## src/rtl/step_pair_engine.sv

```systemverilog
// Purpose : bounded step engine for a coupled (x, y) counter pair with a wrap
//           or saturate overflow policy, a start/busy/done run FSM and a
//           built-in invariant monitor.
// Latency : start/sel sampled at posedge clk; x, y, iter and all flags update
//           at that edge. Results are visible one cycle after the input is
//           driven. There is no combinational path from sel to x/y.
// Backpres: none. A step requested in IDLE or DONE is dropped silently. With
//           SAT=1, a step that would carry or borrow is dropped and flagged on
//           blocked.
// Ports   : clk, rst (sync active-high); start, sel[1:0] (01 up, 10 down);
//           x, y [W-1:0]; iter (applied steps in this run); busy (RUN);
//           done (DONE level); blocked (1-cycle pulse); inv_ok (comb).
module step_pair_engine #(
  parameter int W        = 10,
  parameter int X_INIT   = 2,
  parameter int Y_INIT   = 0,
  parameter int X_STEP   = 2,
  parameter int Y_STEP   = 1,
  parameter int MAX_ITER = 16,
  parameter bit SAT      = 1'b0,
  localparam int IW      = $clog2(MAX_ITER + 1)
) (
  input  logic          clk,
  input  logic          rst,
  input  logic          start,
  input  logic [1:0]    sel,
  output logic [W-1:0]  x,
  output logic [W-1:0]  y,
  output logic [IW-1:0] iter,
  output logic          busy,
  output logic          done,
  output logic          blocked,
  output logic          inv_ok
);

  typedef enum logic [1:0] {
    S_IDLE = 2'd0,
    S_RUN  = 2'd1,
    S_DONE = 2'd2
  } state_t;

  state_t        state_q, state_d;
  logic [W-1:0]  x_q, x_d;
  logic [W-1:0]  y_q, y_d;
  logic [W-1:0]  k_q, k_d;
  logic [IW-1:0] iter_q, iter_d;
  logic          blocked_q, blocked_d;

  // W+1-bit sums: the top bit is the carry (up) or borrow (down) out of bit W-1.
  logic [W:0] x_up, y_up, x_dn, y_dn;
  logic       step_up, step_dn, ovf, step_apply;

  always_comb begin
    x_up = {1'b0, x_q} + (W+1)'(X_STEP);
    y_up = {1'b0, y_q} + (W+1)'(Y_STEP);
    x_dn = {1'b0, x_q} - (W+1)'(X_STEP);
    y_dn = {1'b0, y_q} - (W+1)'(Y_STEP);
    // start beats sel, so a step is only requested in RUN without start.
    step_up = (state_q == S_RUN) && !start && (sel == 2'b01);
    step_dn = (state_q == S_RUN) && !start && (sel == 2'b10);
    ovf     = (step_up && (x_up[W] || y_up[W])) ||
              (step_dn && (x_dn[W] || y_dn[W]));
    // Under SAT the whole pair step is dropped if either coordinate overflows.
    step_apply = (step_up || step_dn) && !(SAT && ovf);
  end

  // Datapath next-state.
  always_comb begin
    x_d       = x_q;
    y_d       = y_q;
    k_d       = k_q;
    iter_d    = iter_q;
    blocked_d = 1'b0;
    if (start) begin
      x_d    = W'(X_INIT);
      y_d    = W'(Y_INIT);
      k_d    = '0;
      iter_d = '0;
    end else if (step_apply) begin
      x_d    = step_up ? x_up[W-1:0] : x_dn[W-1:0];
      y_d    = step_up ? y_up[W-1:0] : y_dn[W-1:0];
      k_d    = step_up ? k_q + W'(1) : k_q - W'(1);
      iter_d = iter_q + IW'(1);
    end else if (step_up || step_dn) begin
      blocked_d = 1'b1;
    end
  end

  // FSM: state register plus all datapath flops.
  always_ff @(posedge clk) begin
    if (rst) begin
      state_q   <= S_IDLE;
      x_q       <= W'(X_INIT);
      y_q       <= W'(Y_INIT);
      k_q       <= '0;
      iter_q    <= '0;
      blocked_q <= 1'b0;
    end else begin
      state_q   <= state_d;
      x_q       <= x_d;
      y_q       <= y_d;
      k_q       <= k_d;
      iter_q    <= iter_d;
      blocked_q <= blocked_d;
    end
  end

  // FSM: next-state logic.
  always_comb begin
    state_d = state_q;
    unique case (state_q)
      S_IDLE: if (start) state_d = S_RUN;
      S_RUN: begin
        if (start) state_d = S_RUN;
        else if (step_apply && (iter_q == IW'(MAX_ITER - 1))) state_d = S_DONE;
      end
      S_DONE: if (start) state_d = S_RUN;
      default: state_d = S_IDLE;
    endcase
  end

  // FSM: outputs and the invariant monitor.
  logic [W-1:0] x_exp, y_exp;
  always_comb begin
    busy    = (state_q == S_RUN);
    done    = (state_q == S_DONE);
    x       = x_q;
    y       = y_q;
    iter    = iter_q;
    blocked = blocked_q;
    // k*STEP in W-bit arithmetic is exactly the modulo-2^W displacement.
    x_exp   = W'(X_INIT) + k_q * W'(X_STEP);
    y_exp   = W'(Y_INIT) + k_q * W'(Y_STEP);
    inv_ok  = (x_q == x_exp) && (y_q == y_exp);
  end

endmodule
```

## config.mk

```make
export PLATFORM = ihp-sg13g2
export DESIGN_NAME = step_pair_engine
export DESIGN_NICKNAME = d
export VERILOG_FILES = /design/src/rtl/step_pair_engine.sv
export SDC_FILE = /design/constraint.sdc
export NUM_CORES = 1
export LEC_CHECK = 0
export BUFFER_PORTS_ARGS = -buffer_cell sg13g2_buf_1
export CAP_MARGIN = 20
export CORE_MARGIN = 35
export CORE_UTILIZATION = 40
export DETAILED_ROUTE_END_ITERATION = 6
export GPL_ROUTABILITY_DRIVEN = 0
export HOLD_SLACK_MARGIN = 0.06
export PLACE_DENSITY = 0.68
export SETUP_SLACK_MARGIN = 0.5
export SYNTH_ARGS = -nofsm -noshare
export SYNTH_HDL_FRONTEND = slang
export SYNTH_SLANG_ARGS = --single-unit
```

## constraint.sdc

```tcl
create_clock -name clk -period 3.01 [get_ports clk]
set_input_delay 0.602 -clock clk [delete_from_list [all_inputs] [get_ports clk]]
set_output_delay 0.602 -clock clk [all_outputs]
set_load 0.02 [all_outputs]
```

==> out/summary.json, run 1 <==
{
  "clk-insertion-delay-late": {"value": 230, "unit": "ps"},
  "status": {"value": "completed"},
  "tap-cell-count": {"value": 0},
  "placementRows": {"value": 28},
  "ctsResizeCount": {"value": 0},
  "design.core.area": {"value": 11500, "unit": "sq um"},
  "drt_wl_total": {"value": 9230, "unit": "um"},
  "drt_first_pass_iters": {"value": 6},
  "yosysWarnings": {"value": 1},
  "grt_setup_unrepaired": {"value": "false"},
  "worst_clk_skew": {"value": 7.35, "unit": "ps"},
  "ys_dominant_reg_cell": {"value": "sg13g2_dfrbpq_1"},
  "power-per-cell-area": {"value": 182, "unit": "nW/um^2"},
  "p_leak": {"value": 400, "unit": "nW"},
  "final.fill_count": {"value": 719},
  "drt-wirelength-per-cell": {"value": 23.8, "unit": "um"},
  "layout-drive-gt1-share": {"value": 6.44, "unit": "%"},
  "clock-sinks": {"value": 36},
  "htree_num_levels": {"value": 3},
  "post-route-cell-area": {"value": 5270, "unit": "sq um"},
  "dpl-instance-area": {"value": 5110, "unit": "sq um"},
  "ys_seq_area_share": {"value": 37.1, "unit": "%"},
  "postCtsSetupRepairBufs": {"value": 0},
  "tritoncts": {"value": "built"},
  "antenna_found_initial": {"value": 0},
  "floorplan.initialDensity": {"value": 41.4, "unit": "%"},
  "post_synth_most_frequent_cells": {"value": "sg13g2_dfrbpq_1 (36), sg13g2_nor2_1 (27), sg13g2_a21oi_1 (23), sg13g2_xor2_1 (18), sg13g2_xnor2_1 (16)"},
  "post-dp-hpwl": {"value": 7270, "unit": "um"},
  "wl_metal2": {"value": 4690, "unit": "um"},
  "cts-root-buf": {"value": "sg13g2_buf_4"},
  "grt_pass1_vias": {"value": 2220},
  "vdd_drop_max": {"value": 4.69, "unit": "mV"},
  "mappedNetlistArea": {"value": 4750, "unit": "sq um"},
  "drt-vias-per-instance": {"value": 5.91},
  "area_overhead_of_the_layout_relative_to_synthesis": {"value": 10.8, "unit": "%"},
  "final.min_clock_period": {"value": 2150, "unit": "ps"},
  "yosys.cell_count.top_type": {"value": "sg13g2_dfrbpq_1"},
  "seqCellArea": {"value": 1760, "unit": "sq um"},
  "antenna-diode-count": {"value": 0},
  "ctsLongestPathBuffers": {"value": 2},
  "metal3_wirelength": {"value": 4270, "unit": "um"},
  "nets": {"value": 391},
  "die_height": {"value": 179, "unit": "um"},
  "cts_buffers": {"value": 9},
  "total_count_of_max_transition_violations_in_the_final_report": {"value": 0},
  "cts-hold-fix-buffers": {"value": 0},
  "fanout_violations": {"value": 0},
  "drcViolationCount": {"value": 0},
  "grt_total_usage": {"value": 3.96, "unit": "%"},
  "timing.critical_path.required": {"value": 2410, "unit": "ps"},
  "clk_transition_reported_paths": {"value": 40, "unit": "ps"},
  "final.period_utilization": {"value": 71.5, "unit": "%"},
  "ys_ff_latch": {"value": 36},
  "grt_first_pass_wirelength": {"value": 14300, "unit": "um"},
  "yosysUniqueCellTypes": {"value": 38},
  "achievable-frequency": {"value": 465, "unit": "MHz"},
  "die_w": {"value": 179, "unit": "um"},
  "yosysTopAreaCell": {"value": "sg13g2_dfrbpq_1"},
  "post-layout-total-power": {"value": 960, "unit": "uW"},
  "metal4_wirelength": {"value": 261, "unit": "um"},
  "setup-tns-final": {"value": 0, "unit": "ps"},
  "vias": {"value": 2295},
  "criticalPathCategory": {"value": "reg2out"},
  "multiInputGateArea": {"value": 2630, "unit": "sq um"},
  "post_synth.cell_area_avg": {"value": 15.4, "unit": "sq um"},
  "worstPathArrival": {"value": 1550, "unit": "ps"},
  "pin_count_of_the_biggest_net_entering_global_routing": {"value": 9},
  "drt.antenna.violating_nets": {"value": 0},
  "syn_inst": {"value": 309},
  "synth_top_area_share": {"value": 37.1, "unit": "%"},
  "worstPathMaxFanout": {"value": 8},
  "floorplan.die_area": {"value": 32000, "unit": "sq um"},
  "port_buffer_count": {"value": 31},
  "min-delay-path-class": {"value": "reg2reg"},
  "slew_headroom": {"value": 84.7, "unit": "%"},
  "tightest_slew": {"value": 385, "unit": "ps"},
  "io_pins": {"value": 34},
  "critical_path_endpoint_category": {"value": "output port"},
  "max_cap_viol_count": {"value": 0},
  "final.hold.worst_slack": {"value": 334, "unit": "ps"},
  "grt_overflow": {"value": 0},
  "finalSetupViolCount": {"value": 0},
  "start_kind": {"value": "flop"},
  "final_hold_viol_count": {"value": 0},
  "fin_util": {"value": 45.9, "unit": "%"},
  "synth_top_cells_by_area": {"value": "sg13g2_dfrbpq_1 (37%), sg13g2_xor2_1 (5.5%), sg13g2_xnor2_1 (4.9%)"},
  "dr.first_iter.drc_count": {"value": 138}
}
==> cell families (layout without fill, tap and decap cells) <==
group                  count (synthesis)  after routing  synth area share, %
other                                  2             38                0.305
AND/OR/NAND/NOR                      145            145                 31.3
AO/OA/AOI/OAI                         49             49                 10.1
buffers and inverters                 34             77                 7.29
XOR/XNOR                              34             34                 10.4
multiplexers                           9              9                 3.55
flip-flops                            36             36                 37.1
==> routing by layer <==
metal | part of all wire (%) | GRT usage [%]
Metal2 | 51 | 9.28
Metal3 | 46 | 6.76
Metal4 | 2.8 | 0.0698
Metal5 | 0.033 | 0
==> layout make-up <==
class                   count  share of cell area (%)
clock inverters             4                   0.414
flip-flops and latches     36                    33.5
tie cells                  38                    5.24
repair buffers             54                    7.44
inverters                  10                    1.03
multi-input cells         237                    49.9
clock buffers               9                    2.48
==> power breakdown <==
group | switching [mW] | internal, mW
Clock | 0.115 | 0.113
Combinational | 0.0471 | 0.0277
Sequential | 0.00500 | 0.651
Total | 0.168 | 0.792
==> flip-flops by register name (all words and copies together) (netlist names) <==
signal / count
y: 10
k_q: 10
state_q: 2
x: 9
iter: 5
==> path summary, 6_finish.rpt <==
| kind | startpoint | to | slack [ps] | cells after the start |
|---|---|---|---|---|
| max reg2reg | state_q[1] | state_q[0] | 1540 | 7 |
| min | k_q[4] | k_q[4] | 330 | 2 |
| min reg2reg | k_q[4] | k_q[4] | 330 | 2 |
| max | k_q[2] | inv_ok | 860 | 6 |
==> critical path, cell delays in order (launching register included) <==
cell and delay [ps]:
sg13g2_dfrbpq_1 300, sg13g2_nand4_1 250, sg13g2_nor3_2 220, sg13g2_xor2_1 140
sg13g2_a221oi_1 80, sg13g2_nor4_1 170, sg13g2_buf_1 160
==> cell usage in the layout, fill, tap and decap left out, types with 6 or more instances in the layout <==
cell type,count
sg13g2_tiehi,36
sg13g2_o21ai_1,14
sg13g2_nand4_1,15
sg13g2_xnor2_1,16
sg13g2_a21oi_1,23
sg13g2_dfrbpq_1,36
sg13g2_nor2_1,27
sg13g2_nand3_1,15
sg13g2_buf_4,9
sg13g2_nor3_2,7
sg13g2_or2_1,6
sg13g2_mux2_1,6
sg13g2_and4_1,6
sg13g2_nand2_1,13
sg13g2_inv_1,14
sg13g2_a22oi_1,7
sg13g2_or3_1,8
sg13g2_buf_1,54
sg13g2_nor4_1,10
sg13g2_xor2_1,18
sg13g2_nand2b_1,7
==> metrics by stage <==
step | std cells | setup slack (ps)
detailed placement | 375 | 1070
floorplan | 345 | 1260
finish | 388 | 857
global route | 388 | 670
global placement | 375 | 1110
CTS | 388 | 818
Note: power is estimated with default switching activity, not from simulation.
==> run 2: changes to the inputs <==
--- a/config.mk
+++ b/config.mk
@@ -12,7 +12,7 @@
 export DETAILED_ROUTE_END_ITERATION = 6
 export GPL_ROUTABILITY_DRIVEN = 0
 export HOLD_SLACK_MARGIN = 0.06
-export PLACE_DENSITY = 0.68
+export PLACE_DENSITY = 0.7
 export SETUP_SLACK_MARGIN = 0.5
 export SYNTH_ARGS = -nofsm -noshare
 export SYNTH_HDL_FRONTEND = slang
==> constraint.sdc (replaced) <==
create_clock -name clk -period 1.7 [get_ports clk]
set_input_delay 0.34 -clock clk [delete_from_list [all_inputs] [get_ports clk]]
set_output_delay 0.34 -clock clk [all_outputs]
set_load 0.02 [all_outputs]
==> out/summary.json, run 2 (same netlist as run 1, synthesis figures left out) <==
{
  "status": {"value": "completed"},
  "grt_first_pass_wirelength": {"value": 15900, "unit": "um", "change": "+11%"},
  "final.period_utilization": {"value": 98.2, "unit": "%"},
  "final_hold_viol_count": {"value": 0, "change": "unchanged"},
  "drt-vias-per-instance": {"value": 5.86, "change": "-0.98%"},
  "clk_transition_reported_paths": {"value": 40, "unit": "ps", "change": "about the same"},
  "tritoncts": {"value": "built"},
  "numPlacedInstances": {"value": 384, "change": "+2.4%"},
  "nets": {"value": 434, "change": "+11%"},
  "dp_slack": {"value": 115, "unit": "ps", "change": "-959 ps"},
  "pin_count_of_the_biggest_net_entering_global_routing": {"value": 9, "change": "unchanged"},
  "achievable-frequency": {"value": 599, "unit": "MHz"},
  "highest_layer": {"value": "Metal4"},
  "cts_buffers": {"value": 9, "change": "unchanged"},
  "cts-hold-fix-buffers": {"value": 0, "change": "unchanged"},
  "wl_metal2": {"value": 5660, "unit": "um", "change": "+21%"},
  "grt_overflow": {"value": 0, "change": "unchanged"},
  "design.core.area": {"value": 11500, "unit": "sq um", "change": "unchanged"},
  "clk-insertion-delay-late": {"value": 240, "unit": "ps", "change": "about the same"},
  "tightest_slew": {"value": 326, "unit": "ps", "change": "-59.2 ps"},
  "drt.antenna.violating_nets": {"value": 0, "change": "unchanged"},
  "final.min_clock_period": {"value": 1670, "unit": "ps"},
  "antenna_found_initial": {"value": 0, "change": "unchanged"},
  "final_critical_path_setup_slack": {"value": 30.0, "unit": "ps", "change": "-827 ps"},
  "htree_num_levels": {"value": 3, "change": "unchanged"},
  "timing.critical_path.required": {"value": 1360, "unit": "ps", "change": "-1050 ps"},
  "port_buffer_count": {"value": 31, "change": "unchanged"},
  "critPathSlowestCell": {"value": "sg13g2_dfrbpq_2"},
  "drt_wl_total": {"value": 10500, "unit": "um", "change": "+14%"},
  "criticalPathCategory": {"value": "reg2out"},
  "min-delay-path-class": {"value": "in2reg"},
  "post-layout-total-power": {"value": 1.80, "unit": "mW", "change": "+87%"},
  "clock-sinks": {"value": 36, "change": "unchanged"},
  "layout.cells.most_common_list": {"value": "sg13g2_buf_1 (71), sg13g2_tiehi (36), sg13g2_nor2_1 (26), sg13g2_dfrbpq_1 (25), sg13g2_xor2_1 (18)"},
  "grt_total_usage": {"value": 4.40, "unit": "%", "change": "+0.43 points"},
  "fanout_violations": {"value": 0, "change": "unchanged"},
  "drcViolationCount": {"value": 0, "change": "unchanged"},
  "metal4_wirelength": {"value": 276, "unit": "um", "change": "+5.7%"},
  "drt_first_pass_iters": {"value": 4, "change": "-2"},
  "metal3_wirelength": {"value": 4590, "unit": "um", "change": "+7.3%"},
  "worstPathArrival": {"value": 1330, "unit": "ps", "change": "-220 ps"},
  "slowest_delay": {"value": 210, "unit": "ps", "change": "-90 ps"},
  "grt_pass1_vias": {"value": 2441, "change": "+10%"},
  "critPathBufInv": {"value": 2, "change": "+1"},
  "vdd_drop_max": {"value": 2.43, "unit": "mV", "change": "-48%"},
  "drt-wirelength-per-cell": {"value": 24.2, "unit": "um", "change": "+1.9%"},
  "tap-cell-count": {"value": 0, "change": "unchanged"},
  "instances_no_fill": {"value": 434, "change": "+12%"},
  "power-per-cell-area": {"value": 300, "unit": "nW/um^2", "change": "+64%"},
  "ctsLongestPathBuffers": {"value": 2, "change": "unchanged"},
  "floorplan.die_area": {"value": 32000, "unit": "sq um", "change": "unchanged"},
  "worstPathMaxFanout": {"value": 5, "change": "-3"},
  "antenna-diode-count": {"value": 0, "change": "unchanged"},
  "area_overhead_of_the_layout_relative_to_synthesis": {"value": 26.1, "unit": "%"},
  "critical_path_endpoint_category": {"value": "output port"},
  "total_count_of_max_transition_violations_in_the_final_report": {"value": 0, "change": "unchanged"},
  "post-dp-hpwl": {"value": 7700, "unit": "um", "change": "+6.0%"},
  "io_pins": {"value": 34, "change": "unchanged"},
  "placementRows": {"value": 28, "change": "unchanged"},
  "floorplan.initialDensity": {"value": 41.4, "unit": "%", "change": "unchanged"},
  "cts-root-buf": {"value": "sg13g2_buf_4"},
  "layout-drive-gt1-share": {"value": 19.1, "unit": "%", "change": "+13 points"},
  "mostFrequentLayoutCell": {"value": "sg13g2_buf_1"},
  "dr.first_iter.drc_count": {"value": 121, "change": "-12%"},
  "slew_headroom": {"value": 87.0, "unit": "%", "change": "+2.4 points"},
  "crit_chain": {"value": "buf_1, xor2_1, nor4_1, nand4_1, nor4_2, buf_2"},
  "vias": {"value": 2542, "change": "+11%"},
  "grt_setup_unrepaired": {"value": "true"},
  "max_cap_viol_count": {"value": 0, "change": "unchanged"},
  "die_w": {"value": 179, "unit": "um", "change": "unchanged"},
  "worst_clk_skew": {"value": 17.3, "unit": "ps", "change": "+9.94 ps"},
  "critPathTopFamily": {"value": "simple AND/OR/NAND/NOR gates"},
  "die_height": {"value": 179, "unit": "um", "change": "unchanged"},
  "p_leak": {"value": 364, "unit": "nW", "change": "-9.0%"},
  "start_kind": {"value": "flop"},
  "finalSetupViolCount": {"value": 0, "change": "unchanged"}
}
-- run 2: changes by cell type in the layout (fill, tap and decap cells not counted), moves of 11 or more --
cell / previous run / this run
sg13g2_buf_2: 0 / 11
sg13g2_dfrbpq_1: 36 / 25
sg13g2_buf_1: 54 / 71
sg13g2_buf_8: 0 / 12
sg13g2_dfrbpq_2: 0 / 11
-- run 2: cell type report --
type / instances / area [sq um]
clock buffers: 12 / 152
clock inverters: 4 / 21.8
fillers: 695 / 5490
inverters: 10 / 54.4
multi-input cells: 237 / 2740
flip-flops and latches: 36 / 1780
tie cells: 38 / 276
repair buffers: 97 / 963
-- run 2: routing by layer --
| layer | up-vias | global-route usage (%) |
|---|---|---|
| Metal1 | 1332 | - |
| Metal2 | 1137 | 11.1 |
| Metal3 | 73 | 6.94 |
| Metal4 | 0 | 0 |
| Metal5 | - | 0 |
-- run 2: per-stage QoR --
stage / TNS, ps / utilization, % / hold slack, ps / area (sq um)
after global placement: 0 / 45.3 / 318 / 5210
after detailed placement: 0 / 45.3 / 320 / 5210
after CTS: 0 / 49.2 / 312 / 5650
after global routing: -88.3 / 52.2 / 308 / 5990
final: 0 / 52.2 / 323 / 5990
after floorplan: 0 / - / 300 / 5110
-- run 2: path summary, 6_finish.rpt --
| check | start | depth (start not counted) | to | slack, ps |
|---|---|---|---|---|
| worst max register to register | y[0] | 8 | y[6] | 410 |
| worst min-delay path | rst | 3 | state_q[0] | 320 |
| worst max-delay path | k_q[1] | 6 | inv_ok | 30 |
| worst min register to register | iter[4] | 2 | iter[4] | 330 |
-- run 2: worst min-delay path: cells and delay by family --
kind / cells / cell delay [ps]
buffers and inverters: 1 / 80
AOI/OAI and AO/OA: 1 / 40
and+or+nand+nor: 1 / 60
-- run 2: what timing repair did --
| item | 4_1_cts | 5_1_grt |
|---|---|---|
| gates resized for setup | 32 | 34 |
| endpoints found under the setup margin | 32 | 24 |
| setup buffers | 15 | 19 |
| pin swaps | 16 | 34 |
-- run 2: report_power, final --
part / internal, mW / switching, mW / total, mW
registers: 1.15 / 0.0105 / 1.16
clock network: 0.221 / 0.234 / 0.455
logic: 0.0801 / 0.0965 / 0.177
